## src/rtl/serial_sub_ctrl.sv

```systemverilog
// Bit-serial subtractor: a_in - b_in - bin, one bit per cycle, LSB first,
// using a single full-subtractor cell under a three-state controller.
module serial_sub_ctrl #(
  parameter int unsigned WIDTH = 8
) (
  input  logic             clk,
  input  logic             rst,
  input  logic             start,
  input  logic [WIDTH-1:0] a_in,
  input  logic [WIDTH-1:0] b_in,
  input  logic             bin,
  output logic             busy,
  output logic             done,
  output logic [WIDTH-1:0] diff_out,
  output logic             bout
);

  localparam int unsigned CNT_W = (WIDTH > 1) ? $clog2(WIDTH) : 1;
  localparam logic [CNT_W-1:0] LAST_BIT = CNT_W'(WIDTH - 1);

  typedef enum logic [1:0] {
    IDLE  = 2'd0,
    SHIFT = 2'd1,
    DONE  = 2'd2
  } state_t;

  state_t           state;
  state_t           state_nxt;
  logic             load_op;
  logic             step;
  logic             finish;

  logic [WIDTH-1:0] a_sr;
  logic [WIDTH-1:0] b_sr;
  logic [WIDTH-1:0] res_sr;
  logic             borrow;
  logic [CNT_W-1:0] cnt;

  logic             cell_diff;
  logic             cell_br;

  fullsubtractor u_cell (
    .a    (a_sr[0]),
    .b    (b_sr[0]),
    .c    (borrow),
    .diff (cell_diff),
    .br   (cell_br)
  );

  // Next-state and datapath strobes
  always_comb begin
    state_nxt = state;
    load_op   = 1'b0;
    step      = 1'b0;
    finish    = 1'b0;
    case (state)
      IDLE: begin
        if (start) begin
          state_nxt = SHIFT;
          load_op   = 1'b1;
        end
      end
      SHIFT: begin
        step = 1'b1;
        if (cnt == LAST_BIT) begin
          finish    = 1'b1;
          state_nxt = DONE;
        end
      end
      DONE: begin
        state_nxt = IDLE;
      end
      default: begin
        state_nxt = IDLE;
      end
    endcase
  end

  // State register; busy/done registered from the upcoming state
  always_ff @(posedge clk) begin
    if (rst) begin
      state <= IDLE;
      busy  <= 1'b0;
      done  <= 1'b0;
    end else begin
      state <= state_nxt;
      busy  <= (state_nxt != IDLE);
      done  <= (state_nxt == DONE);
    end
  end

  // Operand/result shifting; outputs only move on the final bit
  always_ff @(posedge clk) begin
    if (rst) begin
      a_sr     <= '0;
      b_sr     <= '0;
      res_sr   <= '0;
      borrow   <= 1'b0;
      cnt      <= '0;
      diff_out <= '0;
      bout     <= 1'b0;
    end else begin
      if (load_op) begin
        a_sr   <= a_in;
        b_sr   <= b_in;
        borrow <= bin;
        cnt    <= '0;
      end else if (step) begin
        a_sr   <= a_sr >> 1;
        b_sr   <= b_sr >> 1;
        borrow <= cell_br;
        res_sr <= WIDTH'({cell_diff, res_sr} >> 1);
        cnt    <= cnt + CNT_W'(1);
      end
      if (finish) begin
        diff_out <= WIDTH'({cell_diff, res_sr} >> 1);
        bout     <= cell_br;
      end
    end
  end

endmodule

// One-bit full subtractor: diff = a - b - c, br = borrow out.
module fullsubtractor (
  input  logic a,
  input  logic b,
  input  logic c,
  output logic diff,
  output logic br
);
  assign diff = a ^ b ^ c;
  assign br   = (~a & b) | (~(a ^ b) & c);
endmodule

```

## config.mk

```make
export PLATFORM = asap7
export DESIGN_NAME = serial_sub_ctrl
export DESIGN_NICKNAME = d
export VERILOG_FILES = /design/src/rtl/serial_sub_ctrl.sv
export SDC_FILE = /design/constraint.sdc
export NUM_CORES = 1
export LEC_CHECK = 0
export BUFFER_PORTS_ARGS = -buffer_cell BUFx2_ASAP7_75t_R
export CAP_MARGIN = 20
export CORE_MARGIN = 2.5
export CORE_UTILIZATION = 60
export CORNER = WC
export CTS_BUF_LIST = BUFx8_ASAP7_75t_R
export DETAILED_ROUTE_END_ITERATION = 8
export PLACE_DENSITY = 0.86
export SYNTH_ARGS = -nofsm -noshare
export SYNTH_HDL_FRONTEND = slang
export SYNTH_SLANG_ARGS = --single-unit
```

## constraint.sdc

```tcl
# times in ps, capacitances in fF
create_clock -name clk -period 681 [get_ports clk]
set_input_delay 68.1 -clock clk [delete_from_list [all_inputs] [get_ports clk]]
set_output_delay 68.1 -clock clk [all_outputs]
set_load 0.5 [all_outputs]
```

==> results of run 1 <==
how the worst max path moves through the flow:
stage               slack [ps]           to     start
floorplan                  335  diff_out[7]    cnt[0]
global placement           242      a_sr[6]  state[1]
detailed placement         234      a_sr[5]  state[1]
CTS                        230      a_sr[6]  state[1]
global route               211      a_sr[6]  state[1]
finish                     228       borrow  state[1]
layer usage:
metal | vias to the layer above | wire, um
M5 | 4 | 32
M4 | 24 | 46
M6 | 0 | 0
M3 | 77 | 188
M2 | 818 | 160
M7 | - | 0
M1 | 637 | -
cell usage after synthesis:
master and number:
AO221x2 10, OR2x2 1, AO21x1 6, INVx2 1
AND3x1 5, NOR3x2 1, BUFx6f 4, NOR2x1 21
FAx1 1, BUFx3 2, BUFx2 20, OA21x2 5
AO221x1 5, OR3x1 3, AND2x2 3, DFFHQNx1 39
INVx1 32, OA211x2 17, INVx3 1, OR4x2 1
NAND2x1 12, OAI21x1 2
worst max-delay path, stage by stage, from the launching register on:
cell	delay (ps)
DFFHQNx1	142
INVx2	55
OR3x1	137
NOR2x1	45
AO221x2	61
area by class of cell:
cell class / instances / area, sq um
clock inverters: 3 / 0.146
well taps: 46 / 1.34
repair buffers: 30 / 2.19
clock buffers: 5 / 0.875
inverters: 34 / 1.53
flip-flops and latches: 39 / 11.4
multi-input cells: 93 / 10.1
fillers: 205 / 12.3
flip-flops by register name, indices dropped and copies added (netlist names):
register,cells
res_sr,7
a_sr,8
b_sr,8
state,2
busy,1
borrow,1
diff_out,8
bout,1
cnt,3
cell families after synthesis:
| family | Yosys count |
|---|---|
| AOI/OAI and AO/OA | 45 |
| adders and majority gates | 1 |
| buffers and inverters | 60 |
| DFF | 39 |
| and+or+nand+nor | 47 |
report_power, final:
group          switching [mW]  internal (mW)  total [mW]
combinational         0.00488        0.00551      0.0106
sequential            0.00216         0.0569      0.0591
clock                  0.0170         0.0202      0.0373
per-stage QoR:
step | cell area, sq um | cells | util | total power [mW] | setup slack, ps
CTS | 27.6 | 250 | 0.691 | 0.107 | 230
global placement | 26.6 | 242 | 0.666 | 0.0711 | 242
finish | 27.6 | 250 | 0.691 | 0.107 | 228
floorplan | 25.3 | 192 | - | 0.0702 | 335
detailed placement | 26.6 | 242 | 0.666 | 0.0714 | 234
global route | 27.6 | 250 | 0.691 | 0.110 | 211
==> metrics.md, run 1 <==
| Metric | Value |
|---|---|
| Top cell type's share of synthesized area | 0.450 |
| Clock buffer count from CTS | 5 |
| Global route overflow | 0 |
| R2R Setup Slk | around 230 ps |
| Port bufs | 30 |
| Crit-path max FO | 15 |
| Clk_skew | around 3.2 ps |
| DRT Wirelength | ~430 um |
| Post-CTS Setup Bufs | 0 |
| Synthesized cell area | about 25 sq um |
| Max Cap Viol | 0 |
| Hold_buf cts | 0 |
| Hold_sp | rst |
| Period utilization | 0.665 |
| Slew @ Worst Pin | ~250 ps |
| Hold slack final | roughly 30 ps |
| CTS tree | done |
| Die Height | about 11 um |
| Synth area leaders | DFFHQNx1 45%, OA211x2 7.9%, NOR2x1 7.3%, AO221x2 6.4%, BUFx2 5.8% |
| Final Net Count | 224 |
| Status | completed |
| Synth Instances | roughly 190 |
| Clock period minus worst slack | 453 ps |
| Hold Crit Endpoint | busy |
| Max clock buf depth | 2 |
| Yosys reg bits | 39 |
| Worst Setup End Kind | flip-flop |
| Combinational family with the most area after synthesis | compound AO/OA/AOI/OAI gates |
| # setup viols final | 0 |
| Area share of xor/xnor cells in the synthesized design | 0 |
| WL per Instance | about 1.7 um |
| Mapped Nets | 213 |
| Yosys warns | 1 |
| Core box area | around 40 sq um |
| CP Data Required Time | about 740 ps |
| M3 Track Usage GR | 0.0700 |
| Post-synthesis sequential area ratio | 0.450 |
| H-tree depth | 2 |
| Adder-Cell Fraction of Synth Area | 0.00808 |
| Worst Hold Depth | 2 |
| Crit path launch type | flip-flop |
| Reg2reg start | state[1] |
| First-pass GRT wire length | roughly 670 um |
| Top Usage Layer GRT | M2 |
| Register-to-Register Path Depth | 4 |
| Vias/cell | between 6 and 7 |
| Largest net degree at the start of global routing | 23 |
| Class of the most critical setup path | flip-flop to flip-flop |
| Avg Inst Size Synth | 0.132 sq um |
| Synthesis-to-finish area growth | 9.24% |
| Max-slew violations | 0 |
| Antenna cell count | 0 |
| Latest clock arrival within the worst-skew pair | ~67 ps |
| GR Layer Usage M2 | 0.0770 |
| Synth cell types | 22 |
| Maximum vdd drop | approximately 1.7 mV |
| Overall global routing resource usage | 0.0390 |
| CTS resizes | 0 |
| Iter 0 DRT Violations | 75 |
| Yosys top cell by area | DFFHQNx1 |
| Starting Density | 0.633 |
| Most frequent cells in the layout | 39 x DFFHQNx1, 34 x INVx1, 30 x BUFx2 |
| Share of layout cells above drive strength 1 | 0.373 |
| CTS clk-pin slew, worst paths | between 20 and 25 ps |
| Simple-Gate Fraction of Synth Area | 0.172 |
| Vias in the first global route | approximately 1500 |
| Final Hold Viols | 0 |
| Compound-gate portion of the synthesized area | 0.221 |
| Worst min path class | input port to flip-flop |
| Die width | roughly 11 um |
| Via count of the routed design | about 1600 |
| RSZ-0062 raised after global routing | false |
| Leading cell type in the layout, fill and taps excluded | DFFHQNx1 |
| Leakage | approximately 320 nW |
| Gp weighted congestion | between 0.5 and 0.6 |
| Setup TNS | 0 ps |
| M4 GRT Util | 0.0248 |
| Max_slew headroom | 0.214 |
| Remaining DRCs | 0 |
| DIE AREA | about 130 sq um |
| R2r endpoint | borrow |
| CTS root buf | BUFx8 |
| Max Freq | ~2200 MHz |
| Row count | 23 |
| I/O Pins | 31 |
| Detail Route Antenna Nets | 0 |
| First-pass DRT Iterations | 4 |
| PwrDens | 3880 nW/um^2 |
| HPWL Detailed | between 300 and 400 um |
| TritonCTS Sinks | 39 |
| CP arrival | between 500 and 600 ps |
(Power assumes the default switching activity.)
==> run 2, diff against run 1 <==
--- a/config.mk
+++ b/config.mk
@@ -5,6 +5,7 @@
 export SDC_FILE = /design/constraint.sdc
 export NUM_CORES = 1
 export LEC_CHECK = 0
+export ABC_AREA = 1
 export BUFFER_PORTS_ARGS = -buffer_cell BUFx2_ASAP7_75t_R
 export CAP_MARGIN = 20
 export CORE_MARGIN = 2.5
@@ -12,7 +13,7 @@
 export CORNER = WC
 export CTS_BUF_LIST = BUFx8_ASAP7_75t_R
 export DETAILED_ROUTE_END_ITERATION = 8
-export PLACE_DENSITY = 0.86
+export PLACE_DENSITY = 0.85
 export SYNTH_ARGS = -nofsm -noshare
 export SYNTH_HDL_FRONTEND = slang
 export SYNTH_SLANG_ARGS = --single-unit
==> constraint.sdc (replaced) <==
# times in ps, capacitances in fF
create_clock -name clk -period 441 [get_ports clk]
set_input_delay 44.1 -clock clk [delete_from_list [all_inputs] [get_ports clk]]
set_output_delay 44.1 -clock clk [all_outputs]
set_load 0.5 [all_outputs]
==> run 2 against run 1 <==
Against the previous run: setup slack lost 150 ps; critical path depth grew 2; clock skew grew 0.25 ps; critical path type unchanged; sequential power grew 55%.
==> metrics.md, run 2 <==
| Metric | Value |
|---|---|
| Vias/cell | 5.94 (-4.7%) |
| CTS root buf | BUFx8 |
| Maximum vdd drop | 1.54 mV (-10%) |
| Placed instance count | 318 (+31%) |
| Synthesized cell area | 30.6 sq um (+21%) |
| Avg Inst Size Synth | 0.127 sq um (-3.8%) |
| Worst setup startpoint | state[0] |
| TritonCTS Sinks | 39 (unchanged) |
| Synthesis-to-finish area growth | 13.8% |
| Die Height | 12.1 um (+5.7%) |
| Iter 0 DRT Violations | 70 (-6.7%) |
| HPWL Detailed | 406 um (+23%) |
| Max clock buf depth | 2 (unchanged) |
| Yosys reg bits | 39 (unchanged) |
| Top cell type's share of synthesized area | 0.371 (-0.0791) |
| Reg2reg start | state[0] |
| Post-synthesis sequential area ratio | 0.371 (-0.0791) |
| Period utilization | 0.826 (+0.161) |
| Worst Setup End Kind | flip-flop |
| Gp weighted congestion | 0.524 (+2.3%) |
| Top-count cell post-synth | NAND2x1 |
| Most frequent cells in the layout | 44 x NAND2x1, 43 x NOR2x1, 41 x OAI21x1 |
| Clk_skew | 3.48 ps (+0.249 ps) |
| RSZ-0062 raised after global routing | false |
| Crit-path max FO | 19 (+4) |
| Starting Density | 0.642 (+0.00871) |
| DRT Wirelength | 524 um (+22%) |
| Clock period minus worst slack | 364 ps (-88.6 ps) |
| Latest clock arrival within the worst-skew pair | 68 ps (about the same) |
| Commonest cells in the netlist | 44 x NAND2x1, 43 x NOR2x1, 41 x OAI21x1, 39 x DFFHQNx1, 20 x INVx1 |
| Hold_sp | b_in[6] |
| H-tree depth | 2 (unchanged) |
| Yosys warns | 1 (unchanged) |
| Class of the most critical setup path | flip-flop to flip-flop |
| PwrDens | 5190 nW/um^2 (+34%) |
| CP arrival | 423 ps (-91 ps) |
| CTS tree | done |
| Row count | 25 (+8.7%) |
| Detail Route Antenna Nets | 0 (unchanged) |
| CTS clk-pin slew, worst paths | 24 ps (about the same) |
| Synth Instances | 242 (+26%) |
| Status | completed |
| DIE AREA | 148 sq um (+12%) |
| I/O Pins | 31 (unchanged) |
| Setup TNS | 0 ps (unchanged) |
| WL per Instance | 1.61 um (-6.3%) |
| Post-CTS Setup Bufs | 0 (unchanged) |
| Top FF cell, synth | DFFHQNx1 |
| First-pass GRT wire length | 862 um (+28%) |
| Synth cell types | 22 (unchanged) |
| Synth area leaders | DFFHQNx1 37%, OAI21x1 16%, NAND2x1 13%, NOR2x1 12%, AOI21x1 5.7% |
| Max_slew headroom | 0.408 (+0.194) |
| Core box area | 47.7 sq um (+20%) |
| FFs w/ async S/R, synth | 0 (unchanged) |
| Hold_buf cts | 0 (unchanged) |
| Share of layout cells above drive strength 1 | 0.217 (-0.155) |
| Yosys top cell by area | DFFHQNx1 |
| Crit path launch type | flip-flop |
| Clock buffer count from CTS | 5 (unchanged) |
| Max Freq | 2740 MHz (+24%) |
| Leading cell type in the layout, fill and taps excluded | NAND2x1 |
| First-pass DRT Iterations | 2 (-2) |
| Slew @ Worst Pin | 189 ps (-62.2 ps) |
| Port bufs | 30 (unchanged) |
| Mapped Nets | 263 (+23%) |
| Largest net degree at the start of global routing | 20 (-13%) |
| Via count of the routed design | 1938 (+24%) |
| Layout Cells excl Fill | 326 (+30%) |
| Vias in the first global route | 1922 (+30%) |
| Largest registers | a_sr (8), b_sr (8), diff_out (8) |
| Max Cap Viol | 0 (unchanged) |
| Antenna cell count | 0 (unchanged) |
| CP Data Required Time | 500 ps (-243 ps) |
| Final Net Count | 296 (+32%) |
| Remaining DRCs | 0 (unchanged) |
| Max-slew violations | 0 (unchanged) |
| Overall global routing resource usage | 0.0442 (+0.00518) |
| Die width | 12.1 um (+5.7%) |
| # setup viols final | 0 (unchanged) |
| Leakage | 400 nW (+23%) |
| CTS resizes | 0 (unchanged) |
| Worst min path class | input port to flip-flop |
| Global route overflow | 0 (unchanged) |
| Final Hold Viols | 0 (unchanged) |
[run 2: cells by family (layout without fill, tap and decap cells)]
family | count (synthesis) | count (layout) | share of synthesized area
AND/OR/NAND/NOR | 101 | 101 | 0.308
AO/OA/AOI/OAI | 64 | 64 | 0.239
flip-flops | 39 | 39 | 0.371
buffers and inverters | 37 | 71 | 0.0747
adder cells (fa/ha/maj) | 1 | 1 | 0.00666
[run 2: stage by stage]
step | worst slack (ps) | util | power, mW | hold slack, ps | area, sq um
after floorplan | 89.5 | - | 0.119 | 55.9 | 30.6
after global placement | 90.4 | 0.708 | 0.123 | 81.8 | 33.8
after detailed placement | 83.0 | 0.708 | 0.124 | 83.6 | 33.8
after CTS | 80.2 | 0.730 | 0.182 | 8.95 | 34.9
after global routing | 63.5 | 0.730 | 0.186 | 7.76 | 34.9
final | 76.6 | 0.730 | 0.181 | 9.37 | 34.9
[run 2: layout make-up]
class / instances / area (sq um)
multi-input combinational: 166 / 17.0
fill: 269 / 12.9
sequential: 39 / 11.4
timing repair buffer: 40 / 2.93
tap: 50 / 1.46
inverter: 23 / 1.08
clock buffer: 5 / 0.875
clock inverter: 3 / 0.190
[run 2: where the power goes]
part | total, mW | internal, mW | switching (mW)
Sequential | 0.0916 | 0.0878 | 0.00370
Combinational | 0.0293 | 0.0107 | 0.0183
Clock | 0.0601 | 0.0319 | 0.0282
Total | 0.181 | 0.130 | 0.0502
[run 2: critical path: stages, from the launching register on]
cell	delay, ps
DFFHQNx1	115
INVx4	36
NAND2x1	31
BUFx3	75
NOR2x1	42
NAND2x1	28
AOI21x1	24
[run 2: final timing paths]
path	slack [ps]	end	cells past startpoint
max	77	diff_out[3]	6
min	9	b_sr[6]	3
max reg2reg	77	diff_out[3]	6
min reg2reg	84	res_sr[6]	1
[run 2: routing by layer]
| layer | global-route usage | vias to the layer above | wire length (um) |
|---|---|---|---|
| M7 | 0 | - | 0 |
| M6 | 0 | 0 | 0 |
| M5 | 0.0161 | 0 | 26 |
| M4 | 0.0225 | 23 | 45 |
| M3 | 0.0920 | 80 | 259 |
| M2 | 0.0839 | 1009 | 192 |
| M1 | - | 826 | - |
==> run 3, diff against run 2 <==
--- a/config.mk
+++ b/config.mk
@@ -9,11 +9,11 @@
 export BUFFER_PORTS_ARGS = -buffer_cell BUFx2_ASAP7_75t_R
 export CAP_MARGIN = 20
 export CORE_MARGIN = 2.5
-export CORE_UTILIZATION = 60
+export CORE_UTILIZATION = 54
 export CORNER = WC
 export CTS_BUF_LIST = BUFx8_ASAP7_75t_R
 export DETAILED_ROUTE_END_ITERATION = 8
-export PLACE_DENSITY = 0.85
+export PLACE_DENSITY = 0.81
 export SYNTH_ARGS = -nofsm -noshare
 export SYNTH_HDL_FRONTEND = slang
 export SYNTH_SLANG_ARGS = --single-unit
==> constraint.sdc (replaced) <==
# times in ps, capacitances in fF
create_clock -name clk -period 325 [get_ports clk]
set_input_delay 32.5 -clock clk [delete_from_list [all_inputs] [get_ports clk]]
set_output_delay 32.5 -clock clk [all_outputs]
set_load 0.5 [all_outputs]
==> run 3 against run 2 <==
Against the previous run: critical path type unchanged; combinational power is 54% higher; sequential power rose by 35%; global-route usage barely moved; fmax is 17% higher; sequential share of layout area shrank 2.0 points; highest routed layer unchanged; sequential cell count did not move; register-to-register slack got worse by 62 ps; power increased by 46%; final cell count rose by 8.3%; the flow now finishes with violations (negative hold slack); clock power grew 57%; via count up 6.4%; die area grew 6.5%.
==> metrics.md, run 3 (synthesized netlist as in run 2, its figures left out) <==
| Metric | Value |
|---|---|
| Crit path launch type | flip-flop |
| CP Data Required Time | 374 ps (-126 ps) |
| Share of layout cells above drive strength 1 | 0.278 (+0.0602) |
| Antenna cell count | 0 (unchanged) |
| First-pass DRT Iterations | 3 (+1) |
| Clk_skew | 2.68 ps (-0.800 ps) |
| Register-to-Register Path Depth | 5 (-1) |
| Vias/cell | 5.84 (-1.7%) |
| Leading cell type in the layout, fill and taps excluded | BUFx2 |
| Crit-path max FO | 6 (-13) |
| Critical-path cell list | AND2x2 -> NAND2x1 -> BUFx2 -> NOR2x1 -> OAI21x1 |
| Hold slack final | -0.104 ps (-9.48 ps) |
| Dpl ws | 11.4 ps (-71.6 ps) |
| Final Hold Viols | 1 (+1) |
| Hold_sp | a_in[1] |
| Vias in the first global route | 2007 (+4.4%) |
| WL per Instance | 1.50 um (-6.6%) |
| CTS tree | done |
| Port bufs | 30 (unchanged) |
| Die Height | 12.5 um (+3.2%) |
| Overall global routing resource usage | 0.0441 (-0.0000770) |
| Max_slew headroom | 0.617 (+0.208) |
| Placed Area | 35.0 sq um (+3.4%) |
| Pint | 195 uW (+50%) |
| Clk network pwr share | 0.359 (+0.027) |
| DRT Wirelength | 530 um (+1.1%) |
| # setup viols final | 0 (unchanged) |
| Leakage | 439 nW (+9.7%) |
| Fill cell count | 299 (+11%) |
| TritonCTS Sinks | 39 (unchanged) |
| Largest registers | a_sr (8), b_sr (8), diff_out (8) |
| Max-slew violations | 0 (unchanged) |
| Starting Density | 0.564 (-0.0777) |
| Final Net Count | 319 (+7.8%) |
| Hold_buf cts | 11 (+11) |
| PwrDens | 7080 nW/um^2 (+36%) |
| Class of the most critical setup path | flip-flop to flip-flop |
| HPWL Detailed | 406 um (about the same) |
| Worst min path class | input port to flip-flop |
| Clock period minus worst slack | 311 ps (-53.5 ps) |
| Crit-path max cell delay | 107 ps (-8 ps) |
| Placed instance count | 332 (+4.4%) |
| Worst setup startpoint | state[1] |
| Die width | 12.5 um (+3.2%) |
| Post-CTS Setup Bufs | 0 (unchanged) |
| Power Total | 263 uW (+46%) |
| CTS clk-pin slew, worst paths | 23 ps (about the same) |
| Combinational share of power | 0.171 (+0.009) |
| Slew @ Worst Pin | 123 ps (-66.7 ps) |
| R2r endpoint | b_sr[4] |
| Slowest CP cell | DFFHQNx1 |
| CP arrival | 360 ps (-63 ps) |
| Sequential cell area | 11.4 sq um (unchanged) |
| DIE AREA | 157 sq um (+6.5%) |
| R2R Setup Slk | 14 ps (-62 ps) |
| Status | complete, but fails checks |
| Fin area | 37.2 sq um (+6.6%) |
| Reg2reg start | state[1] |
| Latest clock arrival within the worst-skew pair | 68 ps (about the same) |
| Worst Setup End Kind | flip-flop |
| Max Freq | 3220 MHz (+17%) |
| Via count of the routed design | 2062 (+6.4%) |
| Core box area | 54.3 sq um (+14%) |
| Sequential power share | 0.470 (-0.036) |
| Critical Path Sink | b_sr[4] |
| I/O Pins | 31 (unchanged) |
| Switching Fraction | 0.258 (-0.0197) |
| Failing checks | negative hold slack |
| Psw | 67.9 uW (+35%) |
| Multi-input gate area in the final layout | 17.0 sq um (unchanged) |
| CTS root buf | BUFx8 |
| Layout Cells excl Fill | 353 (+8.3%) |
| Final worst slack | 14.1 ps (-62.5 ps) |
| Detail Route Antenna Nets | 0 (unchanged) |
| Max clock buf depth | 2 (unchanged) |
| Remaining DRCs | 0 (unchanged) |
| Largest net degree at the start of global routing | 20 (unchanged) |
| Gp weighted congestion | 0.517 (-1.4%) |
| Clock buffer count from CTS | 5 (unchanged) |
| Global route overflow | 0 (unchanged) |
| Maximum vdd drop | 2.31 mV (+50%) |
| H-tree depth | 2 (unchanged) |
| Synthesis-to-finish area growth | 21.4% |
| Most frequent cells in the layout | 55 x BUFx2, 44 x NAND2x1, 43 x NOR2x1 |
| Max Cap Viol | 0 (unchanged) |
| Iter 0 DRT Violations | 49 (-30%) |
| Period utilization | 0.957 (+0.130) |
| First-pass GRT wire length | 898 um (+4.2%) |
| Finished Core Util | 0.684 (-0.0460) |
| Row count | 27 (+8.0%) |
| CTS resizes | 0 (unchanged) |
| RSZ-0062 raised after global routing | false |
-- run 3: cell types whose count changed in the layout (fill, tap and decap cells not counted) --
cell	previous run	this run
BUFx5	0	1
BUFx8	5	7
BUFx2	39	55
BUFx3	1	4
INVx4	2	1
INVx2	3	2
BUFx6f	0	3
-- run 3: how the worst min path moves through the flow --
| stage | slack [ps] | cells after the start | to |
|---|---|---|---|
| detailed placement | 73 | 3 | a_sr[3] |
| finish | -0.1 | 3 | a_sr[1] |
| global route | 1 | 3 | a_sr[1] |
| global placement | 72 | 3 | a_sr[6] |
| floorplan | 44 | 2 | a_sr[0] |
| CTS | 0.1 | 3 | a_sr[1] |
-- run 3: layer usage --
layer  track usage  routed length [um]
M2          0.0836                 193
M6               0                   0
M3          0.0928                 270
M4          0.0192                  34
M7               0                   0
M5          0.0183                  32
-- run 3: worst max-delay path, delay by kind of cell (launching register included) --
kind	cells	cell delay, ps
and+or+nand+nor	3	111
DFF	1	107
buffers and inverters	1	53
AOI/OAI and AO/OA	1	21
-- run 3: power by group through the flow --
stage / clock network [mW] / logic (mW) / registers (mW)
final: 0.0944 / 0.0451 / 0.124
after global routing: 0.0991 / 0.0476 / 0.124
after CTS: 0.0949 / 0.0451 / 0.124
after detailed placement: 0 / 0.0432 / 0.127
after global placement: 0 / 0.0429 / 0.127
after floorplan: 0 / 0.0345 / 0.127
-- run 3: metrics by stage --
step | hold WS (ps) | setup TNS (ps)
final | -0.104 | 0
after global routing | 1.18 | 0
after CTS | 0.105 | 0
after detailed placement | 72.7 | 0
after global placement | 71.9 | 0
after floorplan | 44.3 | -435
-- run 3: final cells by class --
type,instances,area share
Clock buffer,7,0.0329
Inverter,23,0.0290
Multi-Input combinational cell,166,0.456
Timing Repair Buffer,63,0.132
Sequential cell,39,0.306
Tap cell,54,0.0424
Clock inverter,1,0.00118
